**src/rtl/hazard_ctrl.sv**
```systemverilog
// rtl/hazard_ctrl.sv - pipeline hazard controller: load-use stall, redirect flush, multi-cycle EX wait
module hazard_ctrl #(
    parameter int FLUSH_CYCLES = 2,
    parameter int MC_TIMEOUT   = 64,
    parameter int CNT_W        = 32
) (
    input  logic             i_clk,
    input  logic             i_reset_n,
    input  logic [4:0]       i_id_rs1,
    input  logic [4:0]       i_id_rs2,
    input  logic             i_id_use_rs1,
    input  logic             i_id_use_rs2,
    input  logic [4:0]       i_ex_rd,
    input  logic             i_ex_memread,
    input  logic             i_ex_redirect,
    input  logic             i_mc_start,
    input  logic             i_mc_done,
    output logic             o_pc_write,
    output logic             o_ifid_en,
    output logic             o_ifid_kill_n,
    output logic             o_idex_bubble,
    output logic             o_ex_hold,
    output logic [1:0]       o_state,
    output logic             o_mc_timeout,
    output logic [CNT_W-1:0] o_stall_cnt,
    output logic [CNT_W-1:0] o_flush_cnt
);

    localparam int FC_W = (FLUSH_CYCLES < 2) ? 1 : $clog2(FLUSH_CYCLES + 1);
    localparam int TM_W = $clog2(MC_TIMEOUT + 1);
    localparam logic [FC_W-1:0] FLUSH_RELOAD = FC_W'(FLUSH_CYCLES - 1);
    localparam logic [TM_W-1:0] TIMER_MAX    = TM_W'(MC_TIMEOUT);
    localparam logic [CNT_W-1:0] CNT_SAT     = {CNT_W{1'b1}};

    typedef enum logic [1:0] {
        ST_RUN    = 2'd0,
        ST_FLUSH  = 2'd1,
        ST_MCWAIT = 2'd2
    } state_t;

    state_t          state_q, state_d;
    logic [FC_W-1:0] flush_left_q, flush_left_d;
    logic [TM_W-1:0] mc_timer_q, mc_timer_d;
    logic            mc_timeout_q, mc_timeout_d;
    logic [CNT_W-1:0] stall_cnt_q, stall_cnt_d;
    logic [CNT_W-1:0] flush_cnt_q, flush_cnt_d;

    logic load_use;
    logic mc_release;

    // A load in EX whose rd feeds the ID instruction; x0 never creates a dependency
    assign load_use = i_ex_memread && (i_ex_rd != 5'd0) &&
                      ((i_id_use_rs1 && (i_id_rs1 == i_ex_rd)) ||
                       (i_id_use_rs2 && (i_id_rs2 == i_ex_rd)));

    // The multi-cycle wait ends on a done pulse or when the timer hits its limit
    assign mc_release = i_mc_done || (mc_timer_q == TIMER_MAX);

    // State, flush countdown, MC timer, sticky timeout and performance counters
    always_ff @(posedge i_clk or negedge i_reset_n) begin
        if (!i_reset_n) begin
            state_q      <= ST_RUN;
            flush_left_q <= '0;
            mc_timer_q   <= '0;
            mc_timeout_q <= 1'b0;
            stall_cnt_q  <= '0;
            flush_cnt_q  <= '0;
        end else begin
            state_q      <= state_d;
            flush_left_q <= flush_left_d;
            mc_timer_q   <= mc_timer_d;
            mc_timeout_q <= mc_timeout_d;
            stall_cnt_q  <= stall_cnt_d;
            flush_cnt_q  <= flush_cnt_d;
        end
    end

    // Next-state: redirect outranks everything in RUN/FLUSH; MCWAIT only listens to done/timer
    always_comb begin
        state_d      = state_q;
        flush_left_d = flush_left_q;
        mc_timer_d   = mc_timer_q;
        mc_timeout_d = mc_timeout_q;
        case (state_q)
            ST_RUN: begin
                if (i_ex_redirect) begin
                    flush_left_d = FLUSH_RELOAD;
                    state_d      = (FLUSH_RELOAD != '0) ? ST_FLUSH : ST_RUN;
                end else if (i_mc_start && !i_mc_done) begin
                    state_d    = ST_MCWAIT;
                    mc_timer_d = TM_W'(1);
                end
            end
            ST_FLUSH: begin
                if (i_ex_redirect) begin
                    flush_left_d = FLUSH_RELOAD;
                    state_d      = (FLUSH_RELOAD != '0) ? ST_FLUSH : ST_RUN;
                end else begin
                    flush_left_d = flush_left_q - FC_W'(1);
                    if (flush_left_q <= FC_W'(1)) begin
                        flush_left_d = '0;
                        state_d      = ST_RUN;
                    end
                end
            end
            ST_MCWAIT: begin
                if (mc_release) begin
                    state_d    = ST_RUN;
                    mc_timer_d = '0;
                    if (!i_mc_done) begin
                        mc_timeout_d = 1'b1;
                    end
                end else begin
                    mc_timer_d = mc_timer_q + TM_W'(1);
                end
            end
            default: begin
                state_d      = ST_RUN;
                flush_left_d = '0;
                mc_timer_d   = '0;
            end
        endcase
    end

    // Mealy pipeline controls; reset forces a frozen-but-not-killing front end
    always_comb begin
        o_pc_write    = 1'b1;
        o_ifid_en     = 1'b1;
        o_ifid_kill_n = 1'b1;
        o_idex_bubble = 1'b0;
        o_ex_hold     = 1'b0;
        if (!i_reset_n) begin
            o_pc_write = 1'b0;
            o_ifid_en  = 1'b0;
        end else begin
            case (state_q)
                ST_RUN: begin
                    if (i_ex_redirect) begin
                        o_ifid_kill_n = 1'b0;
                        o_idex_bubble = 1'b1;
                    end else if (i_mc_start) begin
                        if (!i_mc_done) begin
                            o_pc_write = 1'b0;
                            o_ifid_en  = 1'b0;
                            o_ex_hold  = 1'b1;
                        end
                    end else if (load_use) begin
                        o_pc_write    = 1'b0;
                        o_ifid_en     = 1'b0;
                        o_idex_bubble = 1'b1;
                    end
                end
                ST_FLUSH: begin
                    o_ifid_kill_n = 1'b0;
                    o_idex_bubble = 1'b1;
                end
                ST_MCWAIT: begin
                    if (!mc_release) begin
                        o_pc_write = 1'b0;
                        o_ifid_en  = 1'b0;
                        o_ex_hold  = 1'b1;
                    end
                end
                default: begin
                    o_pc_write = 1'b1;
                end
            endcase
        end
    end

    // Saturating stall/flush counters, both may step in the same cycle
    always_comb begin
        stall_cnt_d = stall_cnt_q;
        flush_cnt_d = flush_cnt_q;
        if (!o_pc_write && (stall_cnt_q != CNT_SAT)) begin
            stall_cnt_d = stall_cnt_q + CNT_W'(1);
        end
        if (!o_ifid_kill_n && (flush_cnt_q != CNT_SAT)) begin
            flush_cnt_d = flush_cnt_q + CNT_W'(1);
        end
    end

    assign o_state      = state_q;
    assign o_mc_timeout = mc_timeout_q;
    assign o_stall_cnt  = stall_cnt_q;
    assign o_flush_cnt  = flush_cnt_q;

endmodule

```
**config.mk**
```make
export PLATFORM = ihp-sg13g2
export DESIGN_NAME = hazard_ctrl
export DESIGN_NICKNAME = d
export VERILOG_FILES = /design/src/rtl/hazard_ctrl.sv
export SDC_FILE = /design/constraint.sdc
export NUM_CORES = 1
export LEC_CHECK = 0
export BUFFER_PORTS_ARGS = -buffer_cell sg13g2_buf_2
export CAP_MARGIN = 30
export CORE_MARGIN = 17
export CORE_UTILIZATION = 32
export CTS_CLUSTER_DIAMETER = 50
export DETAILED_ROUTE_END_ITERATION = 10
export GPL_TIMING_DRIVEN = 0
export SLEW_MARGIN = 40
export SYNTH_ARGS = -nofsm -noshare
export SYNTH_HDL_FRONTEND = slang
export SYNTH_SLANG_ARGS = --single-unit
```
**constraint.sdc**
```tcl
create_clock -name i_clk -period 1.94 [get_ports i_clk]
set_clock_uncertainty 0.05 [all_clocks]
set_input_delay 0.097 -clock i_clk [delete_from_list [all_inputs] [get_ports i_clk]]
set_output_delay 0.097 -clock i_clk [all_outputs]
set_load 0.01 [all_outputs]
```
==> results.sh, run 1 <==
export IMPL_status="finished with violations"
export IMPL_violations="fanout limit"
export IMPL_syn_inst=388
export IMPL_layout_nets=556
export IMPL_wl_per_cell_um=25.7
export IMPL_p_leak_nw=821
export IMPL_cts_tree="built"
export IMPL_core_rowCount=38
export IMPL_required_ns=2.05
export IMPL_fp_dieH_um=182
export IMPL_drtIter0Drc=132
export IMPL_antenna_left=0
export IMPL_grt_pass1_wl_mm=21.9
export IMPL_dp_cells=502
export IMPL_ys_seq_area_share_pct=53.1
export IMPL_grt_max_degree=17
export IMPL_relSlewSlack_pct=87.3
export IMPL_synth_avg_cell_area_um2=18.1
export IMPL_vias=3152
export IMPL_clk_pin_slew_ns=0.03
export IMPL_post_route_period_util_pct=91.1
export IMPL_synth_area_mm2=0.00701
export IMPL_cts_path_max_buffers=2
export IMPL_firstDrtPassIters=4
export IMPL_critPathLaunchType="flop"
export IMPL_place_congestion=0.540
export IMPL_antennaDiodeCount=0
export IMPL_wl_metal3_mm=6.38
export IMPL_vdd_ir_drop_max_mv=7.53
export IMPL_min_period_ns=1.77
export IMPL_cts_num_sinks=76
export IMPL_synth_warnings=1
export IMPL_avgViaCountPerCell=5.89
export IMPL_endpoint_kind="flop"
export IMPL_setup_violations=0
export IMPL_worst_setup_path_type="flop to flop"
export IMPL_nWellTaps=0
export IMPL_synth_fp_nets=411
export IMPL_pin_count=95
export IMPL_antenna_found_initial=0
export IMPL_worst_ep_arrival_time_ns=1.88
export IMPL_fillerInstances=1287
export IMPL_cts_buffers_inserted=17
export IMPL_grt_pass1_vias=3325
export IMPL_wl_metal4_um=61
export IMPL_post_dp_hpwl_mm=10.7
export IMPL_grt_overflow=0
export IMPL_areaGrowthSynthToFinish_pct=26.9
export IMPL_drt_total_wl_mm=13.7
export IMPL_yosysUniqueCellTypes=32
export IMPL_initial_core_util_pct=33.1
export IMPL_drive_gt1_share_pct=23.4
export IMPL_stdcell_count=535
export IMPL_cellPowerDensity_mw_per_mm2=518
export IMPL_grtUsageTotal_pct=5.67
export IMPL_cts_root_buf="buf_8"
export IMPL_hold_viol=0
export IMPL_tns_ns=0
export IMPL_utilization_pct=42.1
export IMPL_drv_fanout=1
export IMPL_h_tree_depth=4
export IMPL_tightestPinTransition_ns=0.318
export IMPL_fmax_ghz=0.566
export IMPL_final_max_slew_viol_count=0
export IMPL_port_buffers=94
export IMPL_drc=0
export IMPL_core_area_mm2=0.0212
export IMPL_clk_latency_ns=0.29
export IMPL_crit_fanout=8
export IMPL_synth_seq_cells=76
export IMPL_holdCritPathClass="input port to flop"
export IMPL_rsz0062_at_grt="false"
export IMPL_metal2Wirelength_mm=7.31
export IMPL_die_area_mm2=0.0331
export IMPL_die_w_um=182
export IMPL_cap_violations=0
==> repair_timing <==
action / in CTS / in global routing
hold buffers: 3 / 0
endpoints found under the setup margin: 4 / 21
setup buffers: 0 / 9
resized for setup: 0 / 1
endpoints found under the hold margin: 2 / 0
pin swaps: 1 / 3
==> cells in the final DEF (no fill, tap or decap), drive strengths merged, types with 3 or more instances in the layout <==
cell / n
buf: 146
dfrbpq: 76
xnor2: 41
nand2: 32
nand3: 31
inv: 26
nor2: 25
xor2: 24
nor3: 17
o21ai: 16
and2: 15
nand4: 13
a21oi: 11
and4: 10
nand2b: 9
nor2b: 8
nor4: 7
mux2: 5
and3: 4
or4: 4
or3: 3
a22oi: 3
dlygate4sd3: 3
==> synth_stat cells, drive strengths merged <==
cell type  number  area share (%)
inv            22             1.7
mux2            5             1.3
nor4            7             1.7
and3            4            0.72
a21oi          11             1.4
o21ai          16             2.1
a22oi           3            0.46
or3             3            0.54
nor2           25             2.6
nand3          31             4.0
nand2b          9             1.2
nand3b          1            0.18
nor3           17             2.5
dfrbpq         76              53
a221oi          2            0.41
xor2           24             5.0
nand4          13             2.0
and4           10             2.1
or2             2            0.26
nand2          32             3.3
nor2b           8             1.0
and2           15             1.9
a21o            1            0.18
or4             4            0.85
xnor2          41             8.5
buf             6            0.98
==> metal layers <==
metal / GRT usage (%) / part of all wire (%) / vias up
Metal1: - / - / 1686
Metal2: 13.7 / 53 / 1445
Metal3: 9.46 / 46 / 21
Metal4: 0 / 0.44 / 0
Metal5: 0 / 0 / -
==> per-stage QoR <==
| stage | setup WS, ns | instance area, um^2 | hold WS (ns) | total power [mW] |
|---|---|---|---|---|
| floorplan | 0.499 | 7010 | 0.142 | 2.63 |
| global placement | -0.591 | 7870 | 0.225 | 2.84 |
| detailed placement | -0.254 | 8010 | 0.232 | 2.86 |
| CTS | 0.00210 | 8830 | 0.0111 | 4.66 |
| global route | 0.0202 | 8900 | 0.0454 | 4.77 |
| finish | 0.173 | 8900 | 0.0324 | 4.61 |
==> final timing paths <==
path                       slack [ns]         start  depth (start not counted)         endpoint
max                              0.17    o_state[0]                         10  o_stall_cnt[16]
min                              0.03     i_mc_done                          4     o_mc_timeout
max reg2reg                      0.17    o_state[0]                         10  o_stall_cnt[16]
min reg2reg                      0.24  o_mc_timeout                          2     o_mc_timeout
max in group asynchronous        1.19     i_reset_n                          4  o_flush_cnt[16]
min in group asynchronous        0.27     i_reset_n                          3    mc_timer_q[4]
==> sequential cells by signal, summed over array words and instances, names as in the netlist <==
name	flops
flush_left_q	2
o_mc_timeout	1
o_flush_cnt	32
o_state	2
mc_timer_q	7
o_stall_cnt	32
==> logic make-up (layout without fill, tap and decap cells) <==
| kind of cell | Yosys count | after routing | share of synthesized area, % |
|---|---|---|---|
| xor+xnor | 65 | 65 | 13.5 |
| buf+inv | 28 | 175 | 2.69 |
| mux | 5 | 5 | 1.29 |
| compound gates | 33 | 33 | 4.55 |
| simple gates | 181 | 181 | 24.9 |
| flops | 76 | 76 | 53.1 |
==> where the power goes <==
group          switching [mW]  total (mW)  internal, mW
logic                   0.206       0.417         0.211
registers               0.115        2.43          2.31
clock network           0.529        1.77          1.24
==> layout make-up <==
cell class | count | area [um^2] | share of cell area, %
multi-input cells | 284 | 3100 | 34.8
inverters | 22 | 120 | 1.35
clock inverters | 4 | 21.8 | 0.245
flip-flops and latches | 76 | 3720 | 41.8
clock buffers | 17 | 749 | 8.42
plain buffers | 6 | 68.9 | 0.775
repair buffers | 126 | 1120 | 12.6
==> worst max-delay path: stages (launching register included) <==
cell and delay [ns]:
dfrbpq_1 0.18, buf_1 0.13, nor2_1 0.13, and2_1 0.17, a21oi_1 0.17, nor4_2 0.16, buf_2 0.14, buf_8 0.09
buf_1 0.17, nand3_1 0.15, xnor2_1 0.12
(Power assumes the default switching activity.)
==> run 2: changes to the inputs <==
--- a/config.mk
+++ b/config.mk
@@ -12,6 +12,7 @@
 export CTS_CLUSTER_DIAMETER = 50
 export DETAILED_ROUTE_END_ITERATION = 10
 export GPL_TIMING_DRIVEN = 0
+export PLACE_DENSITY_LB_ADDON = 0.1
 export SLEW_MARGIN = 40
 export SYNTH_ARGS = -nofsm -noshare
 export SYNTH_HDL_FRONTEND = slang
==> run 2 against run 1 <==
Worst hold slack improved by 0.011 ns. Critical endpoint is now o_flush_cnt[9]. Sequential power barely moved. Utilization decreased by 0.14 points. Maximum frequency is 0.49% lower. Combinational power about the same. Cell area is 0.33% lower. Via count fell by 1.3%. The flow still finishes with violations (fanout limit). Sequential share of layout area rose by 0.14 points.
==> results.sh, run 2 (same netlist as run 1, synthesis figures left out) <==
export IMPL_cts_tree="built"
export IMPL_place_congestion=0.497
export IMPL_core_rowCount=38
export IMPL_cellPowerDensity_mw_per_mm2=518
export IMPL_cts_path_max_buffers=2
export IMPL_fmax_ghz=0.563
export IMPL_p_leak_nw=817
export IMPL_status="finished with violations"
export IMPL_required_ns=2.05
export IMPL_drv_fanout=1
export IMPL_worst_ep_arrival_time_ns=1.89
export IMPL_holdCritPathClass="input port to flop"
export IMPL_cts_buffers_inserted=17
export IMPL_drive_gt1_share_pct=23.5
export IMPL_critPathLaunchType="flop"
export IMPL_grt_max_degree=17
export IMPL_post_dp_hpwl_mm=10.8
export IMPL_antennaDiodeCount=0
export IMPL_clk_pin_slew_ns=0.03
export IMPL_clk_latency_ns=0.29
export IMPL_antenna_found_initial=0
export IMPL_nWellTaps=0
export IMPL_drtIter0Drc=120
export IMPL_cpMostUsedCell="buf_1"
export IMPL_cp_slowest_cell="dfrbpq_1"
export IMPL_cts_root_buf="buf_8"
export IMPL_pin_count=95
export IMPL_violations="fanout limit"
export IMPL_grtUsageTotal_pct=5.82
export IMPL_wl_per_cell_um=26.2
export IMPL_grt_pass1_vias=3352
export IMPL_core_area_mm2=0.0212
export IMPL_grt_overflow=0
export IMPL_final_cell_mix="98 x buf_2, 76 x dfrbpq_1, 41 x xnor2_1, 32 x nand2_1, 31 x nand3_1"
export IMPL_vias=3111
export IMPL_cap_violations=0
export IMPL_final_common_cell="buf_2"
export IMPL_areaGrowthSynthToFinish_pct=26.5
export IMPL_cts_num_sinks=76
export IMPL_die_area_mm2=0.0331
export IMPL_grt_pass1_wl_mm=21.9
export IMPL_crit_fanout=8
export IMPL_vdd_ir_drop_max_mv=3.95
export IMPL_firstDrtPassIters=4
export IMPL_tightestPinTransition_ns=0.333
export IMPL_die_w_um=182
export IMPL_post_dp_cell_area_mm2=0.00801
export IMPL_initial_core_util_pct=33.1
export IMPL_drt_total_wl_mm=13.9
export IMPL_min_period_ns=1.78
export IMPL_slowest_delay_ns=0.22
export IMPL_rsz0062_at_grt="false"
export IMPL_hold_viol=0
export IMPL_layout_nets=552
export IMPL_final_max_slew_viol_count=0
export IMPL_antenna_left=0
export IMPL_path_cells="and4_1, nand4_1, buf_4, buf_1, or2_1, o21ai_1, buf_1, buf_2, nor3_1, xor2_1"
export IMPL_fp_dieH_um=182
export IMPL_relSlewSlack_pct=86.7
export IMPL_fillerInstances=1318
export IMPL_h_tree_depth=4
export IMPL_worst_setup_path_type="flop to flop"
export IMPL_whs_ns=0.0433
export IMPL_fin_area_mm2=0.00887
export IMPL_avgViaCountPerCell=5.86
export IMPL_endpoint_kind="flop"
export IMPL_setup_violations=0
export IMPL_post_route_period_util_pct=91.5
export IMPL_drc=0
export IMPL_port_buffers=94
==> run 2: area by class of cell <==
type	count	area [um^2]	share of cell area (%)
Sequential cell	76	3720	42.0
Multi-Input combinational cell	284	3100	34.9
Timing Repair Buffer	122	1090	12.3
Clock buffer	17	749	8.45
Inverter	22	120	1.35
Buffer	6	68.9	0.777
Clock inverter	4	21.8	0.245
==> run 2: worst paths after layout <==
path | startpoint | endpoint | slack, ns | cells past startpoint
worst max register to register | o_flush_cnt[0] | o_flush_cnt[9] | 0.16 | 10
worst min-delay path | i_mc_done | o_mc_timeout | 0.04 | 4
min in group asynchronous | i_reset_n | o_stall_cnt[11] | 0.23 | 3
max in group asynchronous | i_reset_n | mc_timer_q[2] | 1.19 | 4
worst max-delay path | o_flush_cnt[0] | o_flush_cnt[9] | 0.16 | 10
worst min register to register | o_mc_timeout | o_mc_timeout | 0.23 | 2
==> run 2: worst max-delay path, delay by kind of cell (launching register included) <==
family | cells | cell delay [ns]
AOI/OAI and AO/OA | 1 | 0.16
DFF | 1 | 0.22
and+or+nand+nor | 4 | 0.58
buffers and inverters | 4 | 0.52
xor gates and xnor gates | 1 | 0.10
==> run 2: what timing repair did <==
action                                  CTS  global route
pin swaps                                 2             1
endpoints found under the setup margin   12            37
hold buffers                              3             0
setup buffers                             4             2
resized for setup                         0             2
endpoints found under the hold margin     2             0
==> run 2: power by group <==
group,internal [mW],total (mW),switching (mW)
combinational,0.209,0.415,0.206
sequential,2.31,2.43,0.112
clock,1.24,1.76,0.521
total,3.76,4.60,0.839
==> run 2: stage by stage <==
| stage | util, % | TNS (ns) | instances | setup slack [ns] | power [mW] |
|---|---|---|---|---|---|
| 2_1_floorplan | - | 0 | 388 | 0.499 | 2.63 |
| 3_5_place_dp | 37.8 | -9.93 | 502 | -0.427 | 2.86 |
| 5_1_grt | 41.9 | 0 | 531 | 0.00849 | 4.76 |
| 6_report | 41.9 | 0 | 531 | 0.164 | 4.60 |
| 3_3_place_gp | 37.2 | -21.91 | 482 | -0.684 | 2.85 |
| 4_1_cts | 41.9 | 0 | 530 | 0.00744 | 4.64 |
==> run 2: routing by layer <==
| layer | global-route usage (%) | up-vias | routed length, um | part of all wire, % |
|---|---|---|---|---|
| Metal2 | 14.4 | 1418 | 7630 | 55 |
| Metal4 | 0 | 0 | 79 | 0.57 |
| Metal5 | 0 | - | 0 | 0 |
| Metal1 | - | 1679 | - | - |
| Metal3 | 9.45 | 14 | 6170 | 44 |
==> run 3: changes to the inputs <==
--- a/config.mk
+++ b/config.mk
@@ -8,7 +8,7 @@
 export BUFFER_PORTS_ARGS = -buffer_cell sg13g2_buf_2
 export CAP_MARGIN = 30
 export CORE_MARGIN = 17
-export CORE_UTILIZATION = 32
+export CORE_UTILIZATION = 55
 export CTS_CLUSTER_DIAMETER = 50
 export DETAILED_ROUTE_END_ITERATION = 10
 export GPL_TIMING_DRIVEN = 0
==> run 3 against run 2 <==
The run still ends with fanout limit unresolved. Wire length shrank 4.7%. Maximum frequency fell by 0.80%. Clock power is 41% lower. Sequential share of layout area is 1.6 points higher. Critical path depth unchanged. Non-clock buffer count is 3 higher. First-iteration DRC count grew 58%. Combinational power rose by 3%. Clock-buffer cell count did not move. Worst setup slack worse by 0.014 ns. Largest power group unchanged.
==> results.sh, run 3 (same netlist as run 1, synthesis figures left out) <==
export IMPL_status="finished with violations"
export IMPL_violations="fanout limit"
export IMPL_drt_total_wl_mm=13.2
export IMPL_core_area_mm2=0.0123
export IMPL_vias=3118
export IMPL_rr_worst_depth=10
export IMPL_cellPowerDensity_mw_per_mm2=455
export IMPL_cts_path_max_buffers=2
export IMPL_drive_gt1_share_pct=23.4
export IMPL_reg2reg_from="o_flush_cnt[0]"
export IMPL_required_ns=2.09
export IMPL_wl_metal4_um=239
export IMPL_top_usage_layer="Metal2"
export IMPL_layout_nets=555
export IMPL_die_area_mm2=0.0216
export IMPL_cap_violations=0
export IMPL_stdcell_count=534
export IMPL_drc=0
export IMPL_die_w_um=147
export IMPL_p_leak_nw=285
export IMPL_worst_ep_arrival_time_ns=1.94
export IMPL_final_common_cell="buf_2"
export IMPL_fin_area_mm2=0.00855
export IMPL_relSlewSlack_pct=86.2
export IMPL_wl_per_cell_um=24.8
export IMPL_cts_num_sinks=76
export IMPL_antennaDiodeCount=0
export IMPL_grt_overflow=0
export IMPL_post_dp_cell_area_mm2=0.00800
export IMPL_holdCritPathClass="input port to asynchronous set/reset pin"
export IMPL_grt_pass1_vias=3176
export IMPL_critPathLaunchType="flop"
export IMPL_endpoint_kind="flop"
export IMPL_startpoint="o_flush_cnt[0]"
export IMPL_fmax_ghz=0.559
export IMPL_multi_input_area_mm2=0.00310
export IMPL_metal3_usage_pct=12.5
export IMPL_final_cell_mix="98 x buf_2, 76 x dfrbpq_1, 41 x xnor2_1, 32 x nand2_1, 31 x nand3_1"
export IMPL_fp_dieH_um=147
export IMPL_avgViaCountPerCell=5.84
export IMPL_h_tree_depth=4
export IMPL_fillerInstances=593
export IMPL_areaGrowthSynthToFinish_pct=21.9
export IMPL_final_max_slew_viol_count=0
export IMPL_reg2reg_to="o_flush_cnt[9]"
export IMPL_place_congestion=0.499
export IMPL_drv_fanout=1
export IMPL_metal2Wirelength_mm=7.53
export IMPL_rsz0062_at_grt="false"
export IMPL_worst_setup_path_type="flop to flop"
export IMPL_ff2ff_setup_slack_ns=0.15
export IMPL_grt_max_degree=17
export IMPL_clk_latency_ns=0.33
export IMPL_drtIter0Drc=190
export IMPL_dp_cells=500
export IMPL_post_dp_hpwl_mm=10.2
export IMPL_metal4_usage_pct=0
export IMPL_firstDrtPassIters=4
export IMPL_crit_fanout=8
export IMPL_post_route_period_util_pct=92.3
export IMPL_tightestPinTransition_ns=0.347
export IMPL_grt_pass1_wl_mm=20.9
export IMPL_min_period_ns=1.79
export IMPL_antenna_found_initial=0
export IMPL_pin_count=95
export IMPL_cts_buffers_inserted=17
export IMPL_core_rowCount=29
export IMPL_grtUsagemetal2_pct=23.0
export IMPL_nWellTaps=0
export IMPL_register_area_mm2=0.00372
export IMPL_port_buffers=94
export IMPL_setup_violations=0
export IMPL_initial_core_util_pct=57.0
export IMPL_vdd_ir_drop_max_mv=9.53
export IMPL_clk_pin_slew_ns=0.04
export IMPL_cts_root_buf="buf_4"
export IMPL_wl_metal3_mm=5.45
export IMPL_grtUsageTotal_pct=8.56
export IMPL_hold_viol=0
export IMPL_cts_tree="built"
export IMPL_antenna_left=0
run 3: changes by cell type in the layout (fill, tap and decap cells not counted):
| cell | change |
|---|---|
| buf_16 | -16 |
| buf_8 | +15 |
| buf_1 | +2 |
| buf_4 | +1 |
| dlygate4sd3_1 | +1 |
run 3: final cells by class:
type	count	share of cell area, %
timing repair buffer	125	13.1
clock inverter	4	0.255
sequential	76	43.6
inverter	22	1.40
multi-input combinational	284	36.3
clock buffer	17	4.59
buffer	6	0.807
run 3: layer usage:
metal | up-vias | part of all wire, %
Metal5 | - | 0
Metal2 | 1389 | 57
Metal1 | 1686 | -
Metal3 | 43 | 41
Metal4 | 0 | 1.8
run 3: how the worst max path moves through the flow:
stage	endpoint	slack, ns	cells after the start
after floorplan	o_stall_cnt[26]	0.50	7
after global routing	o_stall_cnt[16]	0.01	10
after global placement	o_flush_cnt[24]	-0.49	8
final	o_flush_cnt[9]	0.15	10
after detailed placement	o_stall_cnt[16]	-0.22	12
after CTS	o_flush_cnt[10]	0.07	10
run 3: power by group:
group / switching (mW) / internal, mW
clock network: 0.403 / 0.627
registers: 0.119 / 2.31
logic: 0.214 / 0.212
run 3: metrics by stage:
stage               worst slack (ns)  total power, mW  hold slack, ns  utilization (%)  setup TNS [ns]
floorplan                      0.499             2.63           0.142                -               0
global placement              -0.489             2.84           0.224             63.9          -12.47
detailed placement            -0.216             2.87           0.229             64.9           -2.31
CTS                           0.0676             3.90           0.222             69.0               0
global route                  0.0102             4.03           0.229             69.4               0
finish                         0.150             3.88           0.205             69.4               0
run 3: critical path: stages, from the launching register on:
cell and delay (ns):
dfrbpq_1 0.23, and4_1 0.21, nand4_1 0.16, buf_4 0.11, buf_1 0.14, or2_1 0.16, o21ai_1 0.15, buf_1 0.14
buf_2 0.14, nor3_1 0.07, xor2_1 0.10
run 3: what timing repair did:
| item | in CTS | in global routing |
|---|---|---|
| hold buffers | 4 | 0 |
| pin swaps | 1 | 3 |
| endpoints found under the setup margin | 8 | 12 |
| gates resized for setup | 0 | 1 |
| gates cloned | 0 | 0 |
| endpoints found under the hold margin | 4 | 0 |
| setup buffers | 2 | 7 |
